## src/rtl/udsp_host_loader.sv

```systemverilog
`default_nettype none
// ============================================================================
// Module   : udsp_host_loader
// Brief    : Host byte-stream loader for the uDSP core. Parses write/start
//            packets, writes 36-bit words into instruction or data memory,
//            holds the core halted while loading and issues the start pulse.
// Revision : 1.0 - initial release
// ============================================================================
module udsp_host_loader #(
  parameter int IAW = 9,
  parameter int DAW = 10,
  parameter int WW  = 36
) (
  input  logic           clk,
  input  logic           reset,
  input  logic [7:0]     in_data,
  input  logic           in_valid,
  output logic           in_ready,
  output logic [IAW-1:0] imem_addr,
  output logic [WW-1:0]  imem_data,
  output logic           imem_we,
  output logic [DAW-1:0] dmem_addr,
  output logic [WW-1:0]  dmem_data,
  output logic           dmem_we,
  output logic           dsp_hold,
  output logic           dsp_start,
  output logic           busy,
  output logic           err
);

  // Working address is wide enough for either memory; each port takes its low bits.
  localparam int AMW = (IAW > DAW) ? IAW : DAW;

  localparam logic [7:0] C_CMD_IMEM  = 8'hA5;
  localparam logic [7:0] C_CMD_DMEM  = 8'h5A;
  localparam logic [7:0] C_CMD_START = 8'hC3;

  typedef enum logic [2:0] {
    S_IDLE    = 3'd0,
    S_ADDR_HI = 3'd1,
    S_ADDR_LO = 3'd2,
    S_COUNT   = 3'd3,
    S_DATA    = 3'd4,
    S_WRITE   = 3'd5,
    S_START   = 3'd6
  } state_t;

  state_t           r_state;
  state_t           w_state_next;
  logic             w_ready;
  logic             w_accept;
  logic             r_is_dmem;
  logic [AMW-1:0]   r_addr;
  logic [7:0]       r_cnt;
  logic [2:0]       r_idx;
  logic [27:0]      r_word;
  logic [IAW-1:0]   r_imem_addr;
  logic [DAW-1:0]   r_dmem_addr;
  logic [WW-1:0]    r_imem_data;
  logic [WW-1:0]    r_dmem_data;
  logic             r_hold;
  logic             r_err;

  // Bytes are only refused during the single-cycle WRITE and START states.
  assign w_ready  = (r_state != S_WRITE) && (r_state != S_START);
  assign w_accept = in_valid && w_ready;

  assign in_ready  = w_ready;
  assign imem_addr = r_imem_addr;
  assign imem_data = r_imem_data;
  assign dmem_addr = r_dmem_addr;
  assign dmem_data = r_dmem_data;
  assign dsp_hold  = r_hold;
  assign err       = r_err;

  // State register; reset abandons any packet in flight.
  always_ff @(posedge clk) begin
    if (!reset) r_state <= S_IDLE;
    else        r_state <= w_state_next;
  end

  // Next-state decode and state-derived strobes.
  always_comb begin
    w_state_next = r_state;
    busy         = 1'b1;
    dsp_start    = 1'b0;
    imem_we      = 1'b0;
    dmem_we      = 1'b0;
    case (r_state)
      S_IDLE: begin
        busy = 1'b0;
        if (w_accept) begin
          if (in_data == C_CMD_IMEM || in_data == C_CMD_DMEM) w_state_next = S_ADDR_HI;
          else if (in_data == C_CMD_START)                     w_state_next = S_START;
        end
      end
      S_ADDR_HI: if (w_accept) w_state_next = S_ADDR_LO;
      S_ADDR_LO: if (w_accept) w_state_next = S_COUNT;
      S_COUNT:   if (w_accept) w_state_next = S_DATA;
      S_DATA:    if (w_accept && r_idx == 3'd4) w_state_next = S_WRITE;
      S_WRITE: begin
        imem_we      = !r_is_dmem;
        dmem_we      = r_is_dmem;
        w_state_next = (r_cnt == 8'd0) ? S_IDLE : S_DATA;
      end
      S_START: begin
        dsp_start    = 1'b1;
        w_state_next = S_IDLE;
      end
      default: w_state_next = S_IDLE;
    endcase
  end

  // Packet datapath: header capture, word assembly, memory-port registers, hold/err flags.
  always_ff @(posedge clk) begin
    if (!reset) begin
      r_is_dmem   <= 1'b0;
      r_addr      <= '0;
      r_cnt       <= '0;
      r_idx       <= '0;
      r_word      <= '0;
      r_imem_addr <= '0;
      r_imem_data <= '0;
      r_dmem_addr <= '0;
      r_dmem_data <= '0;
      r_hold      <= 1'b0;
      r_err       <= 1'b0;
    end else begin
      case (r_state)
        S_IDLE: if (w_accept) begin
          if (in_data == C_CMD_IMEM || in_data == C_CMD_DMEM) begin
            r_is_dmem <= (in_data == C_CMD_DMEM);
            r_hold    <= 1'b1;
          end else if (in_data != C_CMD_START) begin
            r_err <= 1'b1;
          end
        end
        S_ADDR_HI: if (w_accept) r_addr <= AMW'({in_data, 8'h00});
        S_ADDR_LO: if (w_accept) r_addr <= r_addr | AMW'(in_data);
        S_COUNT: if (w_accept) begin
          r_cnt <= in_data;
          r_idx <= 3'd0;
        end
        S_DATA: if (w_accept) begin
          if (r_idx == 3'd0) begin
            // Only the low nibble of the first byte carries word bits [35:32].
            r_word <= {24'd0, in_data[3:0]};
            r_idx  <= 3'd1;
          end else if (r_idx != 3'd4) begin
            r_word <= {r_word[19:0], in_data};
            r_idx  <= r_idx + 3'd1;
          end else begin
            r_idx <= 3'd0;
            if (r_is_dmem) begin
              r_dmem_addr <= r_addr[DAW-1:0];
              r_dmem_data <= {r_word, in_data};
            end else begin
              r_imem_addr <= r_addr[IAW-1:0];
              r_imem_data <= {r_word, in_data};
            end
            r_addr <= r_addr + AMW'(1);
          end
        end
        S_WRITE: if (r_cnt != 8'd0) r_cnt <= r_cnt - 8'd1;
        S_START: r_hold <= 1'b0;
        default: ;
      endcase
    end
  end

endmodule
`default_nettype wire

```

## config.mk

```make
export PLATFORM = ihp-sg13g2
export DESIGN_NAME = udsp_host_loader
export DESIGN_NICKNAME = d
export VERILOG_FILES = /design/src/rtl/udsp_host_loader.sv
export SDC_FILE = /design/constraint.sdc
export NUM_CORES = 1
export LEC_CHECK = 0
export ABC_AREA = 1
export BUFFER_PORTS_ARGS = -buffer_cell sg13g2_buf_2
export CAP_MARGIN = 30
export CORE_AREA = 18 18 244 247
export DETAILED_ROUTE_END_ITERATION = 16
export DIE_AREA = 0 0 262 265
export HOLD_SLACK_MARGIN = 0.06
export PLACE_DENSITY_LB_ADDON = 0.25
export SLEW_MARGIN = 20
export SYNTH_ARGS = -nofsm -noshare
export SYNTH_HDL_FRONTEND = slang
export SYNTH_SLANG_ARGS = --single-unit
```

## constraint.sdc

```tcl
create_clock -name clk -period 3.7 [get_ports clk]
set_clock_uncertainty 0.15 [all_clocks]
set_input_delay 0.37 -clock clk [delete_from_list [all_inputs] [get_ports clk]]
set_output_delay 0.37 -clock clk [all_outputs]
set_load 0.05 [all_outputs]
```

==> flow_metrics.tcl, run 1 <==
set metrics [dict create \
    syn_inst 792 \
    worst_pin_slew_ps 406 \
    grt_usage_pct 5.25 \
    clockBufferDepth 3 \
    postRouteWirelength_mm 27.4 \
    synth_area_per_cell_um2 15.9 \
    num_rows 60 \
    synth_seq_cells 146 \
    vias_per_cell 5.15 \
    crit_chain "nor2_1, inv_1, nor2_1, nand3_1, buf_1, buf_1, buf_1, o21ai_1, a21oi_1" \
    crit_fanout 8 \
    endpoint_kind "flip-flop" \
    switching_share_pct 19.0 \
    setup_viol 0 \
    clkPwrFrac_pct 41.9 \
    cts_resized 0 \
    drt-initial-drc-count 202 \
    p_int_w 0.00359 \
    worstPathRequired_ps 3790 \
    critical_path_buf_inv_count 4 \
    crit_family "simple AND/OR/NAND/NOR gates" \
    drc_errors 0 \
    seq_area_frac_synth_pct 56.9 \
    area_delta_synth_final_pct 28.2 \
    placed_cells 1060 \
    yosys_warnings 1 \
    final_cell_area_um2 16100 \
    die_w_um 262 \
    num_vias 5786 \
    fin_ws_ps 1800 \
    synth_cell_types 32 \
    holdWs_ps 96.9 \
    vdd_drop_max_mv 5.25 \
    multi_input_area_um2 4090 \
    slew_violations 0 \
    grt_max_degree 17 \
    htreeDepth 5 \
    gp_congestion 0.476 \
    nNetsFinal 1122 \
    synth_area_um2 12600 \
    hold_path_class "in -> reg" \
    grt-ovfl-total 0 \
    antenna_found_initial 0 \
    startpoint_type "flip-flop" \
    start_util_pct 24.6 \
    p_seq_share_pct 50.3 \
    first_global_vias 6007 \
    violations "max-fanout violations" \
    fmax_ghz 0.526 \
    die_h_um 265 \
    worst-setup-path-type "reg -> reg" \
    finalHoldViolCount 0 \
    drv_fanout 1 \
    final_layout_size_suffix_gt1_share_pct 16.3 \
    clk_pin_slew_worst_paths_ps 30 \
    placement.io_buffers 108 \
    p_comb_share_pct 7.8 \
    p_leak_nw 2250 \
    finalNonFillerCells 1123 \
    status "complete, but fails checks" \
    post-cts-setup-buffers 0 \
    wire_per_inst_um 24.4 \
    placed_cell_area_um2 14500 \
    regArea_um2 7150 \
    period_share_pct 51.4 \
    diodes 0 \
    rsz0062_at_grt "no" \
    post-place-ws_ps 1560 \
    max-cap-violations 0 \
    arrival_ps 1990 \
    clock_latency_ps 370 \
    clock_sinks 146 \
    crit_slowest_cell "nand3_1" \
    nWellTaps 0 \
    cts_tree "done" \
    cellPowerDensity_nw_per_um2 275 \
    ios 109 \
    cpMostUsedCell "buf_1" \
    core_area_um2 51200 \
    cpPeakStageDelay_ps 390 \
    max_slew_margin_pct 83.8 \
    setup-tns-final_ps 0 \
    ant_nets 0 \
    clock-root-buffer "buf_8" \
    die_area_um2 69400 \
    p_switching_w 0.000844 \
    period_needed_ps 1900 \
    cts_hold_buf 0 \
    fill_cells 3474 \
    numCtsBuffers 49 \
    hpwl_mm 21.3 \
    first_pass_iters 4 \
    grt_pass1_wl_mm 41.3 \
]
-- stage by stage --
step	total power [W]	util, %
finish	0.00444	31.5
global placement	0.00259	28.4
CTS	0.00447	31.5
global route	0.00460	31.5
detailed placement	0.00259	28.4
floorplan	0.00252	-
-- cells by family (layout without fill, tap and decap cells) --
family                 Yosys count  after routing  share of synthesized area [%]
AO/OA/AOI/OAI                  274            274                           19.9
XOR/XNOR                         3              3                          0.346
buffers and inverters          192            378                           10.6
flip-flops                     146            146                           56.9
other                            1            146                         0.0577
AND/OR/NAND/NOR                176            176                           12.2
-- power by group through the flow --
stage / combinational, W / clock (W) / sequential [W]
after floorplan: 0.000286 / 0 / 0.00224
after global placement: 0.000346 / 0 / 0.00225
after detailed placement: 0.000345 / 0 / 0.00225
after CTS: 0.000346 / 0.00190 / 0.00223
after global routing: 0.000390 / 0.00198 / 0.00223
final: 0.000346 / 0.00186 / 0.00223
-- path summary, 6_finish.rpt --
kind	from	endpoint	slack, ps	cells after the start
setup / recovery	r_state[0]	dmem_data[5]	1800	9
hold / removal	in_valid	r_idx[1]	100	3
setup reg to reg	r_state[0]	dmem_data[5]	1800	9
hold reg to reg	imem_data[9]	imem_data[9]	130	2
-- tightest hold or removal path, delay by kind of cell --
| family | cells | cell delay, ps |
|---|---|---|
| buffers and inverters | 1 | 100 |
| AND/OR/NAND/NOR | 1 | 50 |
| AO/OA/AOI/OAI | 1 | 50 |
-- synthesized netlist by cell type, drive strengths merged --
cell / instances / area share [%]
xnor2: 2 / 0.23
dfrbpq: 146 / 57
o21ai: 116 / 8.4
and3: 1 / 0.10
nor4: 2 / 0.26
nand4: 2 / 0.17
a21oi: 152 / 11
buf: 53 / 4.4
nand3: 34 / 2.5
and2: 1 / 0.072
nand3b: 1 / 0.10
nand2b: 8 / 0.62
tiehi: 1 / 0.058
nand2: 70 / 4.3
or2: 1 / 0.072
nor3: 17 / 1.7
nor2b: 7 / 0.50
inv: 139 / 6.2
xor2: 1 / 0.12
a22oi: 6 / 0.52
nor2: 32 / 1.9
-- state kept, by name, indices dropped and copies added, names as in the netlist --
register and cells:
r_idx 3, r_addr 10, r_cnt 8, dsp_hold 1, r_state 3, imem_addr 9, imem_data 36, dmem_data 36
err 1, r_word 28, r_is_dmem 1, dmem_addr 10
-- final cells by class --
cell class | instances | area share [%]
multi-input combinational | 453 | 25.3
inverter | 139 | 4.80
clock inverter | 14 | 0.472
timing repair buffer | 176 | 9.13
sequential | 146 | 44.3
clock buffer | 49 | 9.33
tie | 146 | 6.57
-- layer usage --
layer | share of wire, % | up-vias | routed length, um | track usage, %
Metal5 | 0 | - | 0 | 0
Metal3 | 44 | 38 | 12000 | 8.47
Metal1 | - | 3207 | - | -
Metal2 | 55 | 2541 | 15100 | 13.0
Metal4 | 0.72 | 0 | 196 | 0
-- cells in the final DEF, fill, tap and decap left out, types with 33 or more instances in the layout --
master    instances
a21oi_1         150
buf_1            68
buf_2           108
buf_8            33
dfrbpq_1        146
inv_1           149
nand2_1          62
nand3_1          34
o21ai_1         116
tiehi           146
(Power assumes the default switching activity.)
==> inputs of run 2 (changes only) <==
--- a/config.mk
+++ b/config.mk
@@ -5,12 +5,12 @@
 export SDC_FILE = /design/constraint.sdc
 export NUM_CORES = 1
 export LEC_CHECK = 0
-export ABC_AREA = 1
+export ABC_AREA = 0
 export BUFFER_PORTS_ARGS = -buffer_cell sg13g2_buf_2
 export CAP_MARGIN = 30
-export CORE_AREA = 18 18 244 247
+export CORE_AREA = 18 18 251 254
 export DETAILED_ROUTE_END_ITERATION = 16
-export DIE_AREA = 0 0 262 265
+export DIE_AREA = 0 0 269 272
 export HOLD_SLACK_MARGIN = 0.06
 export PLACE_DENSITY_LB_ADDON = 0.25
 export SLEW_MARGIN = 20
==> constraint.sdc (replaced) <==
create_clock -name clk -period 1.75 [get_ports clk]
set_clock_uncertainty 0.15 [all_clocks]
set_input_delay 0.175 -clock clk [delete_from_list [all_inputs] [get_ports clk]]
set_output_delay 0.175 -clock clk [all_outputs]
set_load 0.05 [all_outputs]
==> flow_metrics.tcl, run 2 <==
set metrics [dict create \
    violations "max-fanout violations" \
    max_slew_margin_pct 88.2 \
    die_w_um 269 \
    crit_fanout 8 \
    reg2reg_depth 10 \
    crit_chain "dlygate4sd3_1, buf_2, nor2b_2, nand4_1, buf_2, buf_1, nor2_1, buf_8, buf_8, buf_2, nand2_1, a21oi_1" \
    antenna_found_initial 0 \
    wire_per_inst_um 28.1 \
    p_leak_nw 2410 \
    ios 109 \
    placement.io_buffers 108 \
    min-delay-start "in_data[5]" \
    fmax_ghz 0.608 \
    synth_area_um2 13400 \
    endpoint_kind "flip-flop" \
    period_needed_ps 1640 \
    synth_top_area_share_pct 53.3 \
    p_switching_w 0.00135 \
    p_int_w 0.00729 \
    netlist_top_cells_count "146 x dfrbpq_1, 85 x and2_1, 77 x mux2_1" \
    rsz0062_at_grt "no" \
    setup_viol 0 \
    die_h_um 272 \
    drt-initial-drc-count 305 \
    hold_depth 4 \
    crit_family "buffers and inverters" \
    period_share_pct 93.9 \
    synth_largest_area_cell "dfrbpq_1" \
    seq_area_frac_synth_pct 53.3 \
    clock_sinks 146 \
    core_area_um2 54400 \
    syn_inst 743 \
    die_area_um2 73200 \
    max-cap-violations 0 \
    htreeDepth 5 \
    worst_pin_slew_ps 296 \
    grt_pass1_wl_mm 46.3 \
    metal2_length_mm 16.3 \
    setup-tns-final_ps 0 \
    hpwl_mm 23.7 \
    clock-root-buffer "buf_8" \
    finalHoldViolCount 0 \
    p_seq_share_pct 52.3 \
    final_layout_size_suffix_gt1_share_pct 16.9 \
    start_util_pct 24.6 \
    rrSetupSlack_ps 160 \
    clock_latency_ps 370 \
    crit_slowest_cell "dlygate4sd3_1" \
    switching_share_pct 15.6 \
    critical_path_buf_inv_count 7 \
    num_rows 62 \
    postRouteWirelength_mm 30.8 \
    grt-ovfl-total 0 \
    worstPathRequired_ps 1840 \
    cpMostUsedCell "buf_2" \
    first_global_vias 6250 \
    finalPower_w 0.00865 \
    cts_tree "done" \
    ant_nets 0 \
    grt_max_degree 17 \
    worst-setup-path-type "in -> reg" \
    synth_cell_types 33 \
    mostFrequentLayoutCells "146 x dfrbpq_1, 146 x tiehi, 122 x buf_2, 85 x and2_1" \
    metal3_wirelength_mm 14.2 \
    area_delta_synth_final_pct 27.9 \
    hold_path_end "imem_data[5]" \
    reg2reg_from "r_idx[1]" \
    slew_violations 0 \
    cellPowerDensity_nw_per_um2 504 \
    r2r-end "imem_data[32]" \
    cpPeakStageDelay_ps 360 \
    num_vias 5848 \
    arrival_ps 1740 \
    synth_area_leaders "dfrbpq_1 53%, mux2_1 10%, and2_1 5.7%" \
    vdd_drop_max_mv 13.6 \
    grt_usage_pct 5.62 \
    startpoint_type "input port" \
    clkPwrFrac_pct 46.0 \
    drv_fanout 1 \
    gp_congestion 0.491 \
    first_pass_iters 4 \
    hold_path_class "in -> reg" \
    wl_metal4_um 301 \
    synth_seq_cells 146 \
    diodes 0 \
    synth_most_common_cell "dfrbpq_1" \
    status "complete, but fails checks" \
    vias_per_cell 5.34 \
    yosys_warnings 1 \
    clk_pin_slew_worst_paths_ps 30 \
    p_comb_share_pct 1.7 \
    clockBufferDepth 3 \
    nWellTaps 0 \
    synth_area_per_cell_um2 18.1 \
    synth_flop_cell "dfrbpq_1" \
    nNetsFinal 1095 \
    numCtsBuffers 49 \
    drc_errors 0 \
]
run 2: worst reg2reg max path, stage by stage (launching register included):
cell      delay [ps]
dfrbpq_1         230
nor2_1           140
nand4_1          140
buf_2            110
buf_1            100
nor2_1           120
buf_8            130
buf_8             80
buf_2            120
nand2_1           70
a21oi_1           70
run 2: worst max-delay path by stage:
stage	from	endpoint	slack [ps]	cells after the start
6_report	in_valid	imem_data[32]	110	12
5_1_grt	in_valid	imem_data[18]	1	12
4_1_cts	r_state[1]	dmem_we	30	6
3_5_place_dp	in_valid	imem_data[32]	90	10
3_3_place_gp	in_valid	imem_data[26]	120	10
2_1_floorplan	in_valid	dmem_addr[0]	400	9
run 2: power groups by stage:
stage,Combinational [W],Sequential [W],Clock (W)
3_3_place_gp,0.000136,0.00456,0
3_5_place_dp,0.000136,0.00456,0
2_1_floorplan,0.0000863,0.00456,0
4_1_cts,0.000149,0.00452,0.00403
6_report,0.000149,0.00452,0.00398
5_1_grt,0.000173,0.00452,0.00420
run 2: per-stage QoR:
stage	setup WS [ps]	utilization, %	cells	cell area, um^2	hold slack, ps
floorplan	404	-	888	14500	130
detailed placement	89.2	28.3	1023	15400	138
global route	1.21	31.5	1096	17200	99.0
finish	106	31.5	1096	17200	84.3
global placement	122	28.3	1023	15400	139
CTS	26.7	31.5	1095	17200	71.0
run 2: cell type report:
type / instances / area, um^2
clock inverter: 14 / 76.2
multi-input combinational: 510 / 5350
clock buffer: 49 / 1500
tie: 146 / 1060
fill: 3657 / 37300
sequential: 146 / 7150
timing repair buffer: 214 / 1930
inverter: 17 / 92.5
run 2: cells by family (layout without fill, tap and decap cells):
| kind of cell | after synthesis | after routing | synth area share [%] |
|---|---|---|---|
| multiplexers | 77 | 77 | 10.4 |
| flip-flops | 146 | 146 | 53.3 |
| XOR/XNOR | 3 | 3 | 0.325 |
| AND/OR/NAND/NOR | 271 | 271 | 17.8 |
| other | 1 | 146 | 0.0541 |
| AO/OA/AOI/OAI | 159 | 159 | 11.4 |
| buffers and inverters | 86 | 294 | 6.74 |
run 2: what timing repair did:
item,4_1_cts,5_1_grt
endpoints found under the setup margin,0,22
endpoints found under the hold margin,51,0
hold buffers,9,0
gates resized for setup,0,2
setup buffers,0,1
run 2: layer usage:
metal   part of all wire, %  track usage [%]  up-vias
Metal1                    -                -     3197
Metal2                   53             13.5     2595
Metal3                   46             9.40       56
Metal4                 0.98                0        0
Metal5                    0                0        -
==> inputs of run 3 (changes only) <==
==> constraint.sdc (replaced) <==
create_clock -name clk -period 2 [get_ports clk]
set_clock_uncertainty 0.15 [all_clocks]
set_input_delay 0.2 -clock clk [delete_from_list [all_inputs] [get_ports clk]]
set_output_delay 0.2 -clock clk [all_outputs]
set_load 0.05 [all_outputs]
==> flow_metrics.tcl, run 3 (synthesis results as in run 2) <==
set metrics [dict create \
    status "complete, but fails checks" \
    violations "max-fanout violations" \
    drc_errors 0 \
    reg2reg_from "r_state[2]" \
    crit_fanout 8 \
    period_needed_ps 1780 \
    setup-tns-final_ps 0 \
    first_global_vias 6156 \
    p_comb_share_pct 1.7 \
    antenna_found_initial 0 \
    numCtsBuffers 49 \
    clk_pin_slew_worst_paths_ps 30 \
    grt-ovfl-total 0 \
    grt_usage_pct 5.60 \
    nNetsFinal 1075 \
    gp_congestion 0.487 \
    core_area_um2 54400 \
    num_rows 62 \
    fill_cells 3643 \
    rrSetupSlack_ps 280 \
    grt_max_degree 17 \
    endpoint_kind "flip-flop" \
    placement.io_buffers 108 \
    die_area_um2 73200 \
    final_layout_size_suffix_gt1_share_pct 16.1 \
    r2r-end "imem_addr[1]" \
    nWellTaps 0 \
    start_util_pct 24.6 \
    mostFrequentLayoutCells "146 x dfrbpq_1, 146 x tiehi, 112 x buf_2, 85 x and2_1, 77 x mux2_1" \
    clkPwrFrac_pct 46.0 \
    vias_per_cell 5.33 \
    worst-setup-path-type "in -> reg" \
    first_pass_iters 4 \
    postRouteWirelength_mm 30.5 \
    slew_violations 0 \
    max_slew_margin_pct 87.0 \
    drt-initial-drc-count 278 \
    rsz0062_at_grt "no" \
    drv_fanout 1 \
    htreeDepth 5 \
    hold_path_class "reg -> reg" \
    hold_depth 2 \
    grt_pass1_wl_mm 45.9 \
    fmax_ghz 0.561 \
    clock_sinks 146 \
    worst_pin_slew_ps 326 \
    cts_tree "done" \
    die_h_um 272 \
    period_share_pct 89.1 \
    crit_family "buffers and inverters" \
    holdWs_ps 139 \
    cpPeakStageDelay_ps 360 \
    hold_path_end "err" \
    p_leak_nw 2420 \
    setup_viol 0 \
    num_vias 5739 \
    cp-startpoint "in_valid" \
    startpoint_type "input port" \
    p_seq_share_pct 52.3 \
    die_w_um 269 \
    placed_cell_area_um2 15200 \
    max-cap-violations 0 \
    cts_resized 0 \
    clock-root-buffer "buf_8" \
    ant_nets 0 \
    p_int_w 0.00638 \
    diodes 0 \
    switching_share_pct 15.7 \
    critical_path_buf_inv_count 6 \
    clockBufferDepth 3 \
    reg2reg_depth 8 \
    wire_per_inst_um 28.4 \
    crit_chain "dlygate4sd3_1, buf_2, nor2b_2, nand4_1, buf_2, buf_1, buf_2, buf_1, o21ai_1, a21oi_1" \
    cpMostUsedCell "buf_2" \
    min-delay-start "err" \
    hpwl_mm 23.4 \
    p_switching_w 0.00119 \
    ios 109 \
    crit_slowest_cell "dlygate4sd3_1" \
    arrival_ps 1880 \
    cellPowerDensity_nw_per_um2 446 \
    vdd_drop_max_mv 7.11 \
    clock_latency_ps 370 \
    area_delta_synth_final_pct 26.5 \
    finalHoldViolCount 0 \
    final_cell_area_um2 17000 \
    worstPathRequired_ps 2090 \
]
==> run 3: cell count changes in the layout (fill, tap and decap cells not counted), sizes merged <==
| cell | before | now |
|---|---|---|
| buf | 254 | 233 |
| dlygate4sd3 | 9 | 10 |
==> run 3: worst max path at each step <==
stage               depth (start not counted)  slack, ps       endpoint
floorplan                                   9        630   dmem_addr[0]
global placement                            8        280  dmem_data[20]
detailed placement                          8        240   dmem_data[1]
CTS                                         4          5        imem_we
global route                               10         90   imem_addr[5]
finish                                     10        220   imem_addr[1]
==> run 3: layer usage <==
| layer | global-route usage [%] | wire, um | up-vias |
|---|---|---|---|
| Metal5 | 0 | 0 | - |
| Metal4 | 0 | 345 | 0 |
| Metal3 | 9.63 | 14300 | 45 |
| Metal1 | - | - | 3157 |
| Metal2 | 13.1 | 15900 | 2537 |
==> run 3: tightest hold or removal path: stages, from the launching register on <==
cell and delay [ps]:
dfrbpq_1 170, inv_1 30, a21oi_1 50
==> run 3: timing repair <==
item	CTS	global route
setup buffers	0	2
endpoints found under the setup margin	1	2
endpoints found under the hold margin	40	0
pin swaps	1	1
hold buffers	10	0
==> run 3: cell type report <==
cell class | instances | area, um^2 | share of cell area (%)
sequential | 146 | 7150 | 42.2
tie | 146 | 1060 | 6.24
timing repair buffer | 194 | 1730 | 10.2
multi-input combinational | 510 | 5350 | 31.5
clock buffer | 49 | 1500 | 8.86
clock inverter | 14 | 76.2 | 0.449
inverter | 17 | 92.5 | 0.545
==> run 3: power by group through the flow <==
stage	Sequential (W)	Clock [W]	Combinational [W]
after global placement	0.00399	0	0.000117
after detailed placement	0.00399	0	0.000117
after CTS	0.00396	0.00354	0.000130
after floorplan	0.00399	0	0.0000755
after global routing	0.00395	0.00368	0.000150
final	0.00396	0.00349	0.000131
==> run 3: stage by stage <==
step           total power [W]  utilization [%]  cells  setup WS [ps]
2_1_floorplan          0.00407                -    888            629
3_3_place_gp           0.00411             27.9   1001            277
3_5_place_dp           0.00411             27.9   1001            237
4_1_cts                0.00763             31.1   1074           4.77
5_1_grt                0.00779             31.2   1076           87.0
6_report               0.00757             31.2   1076            219
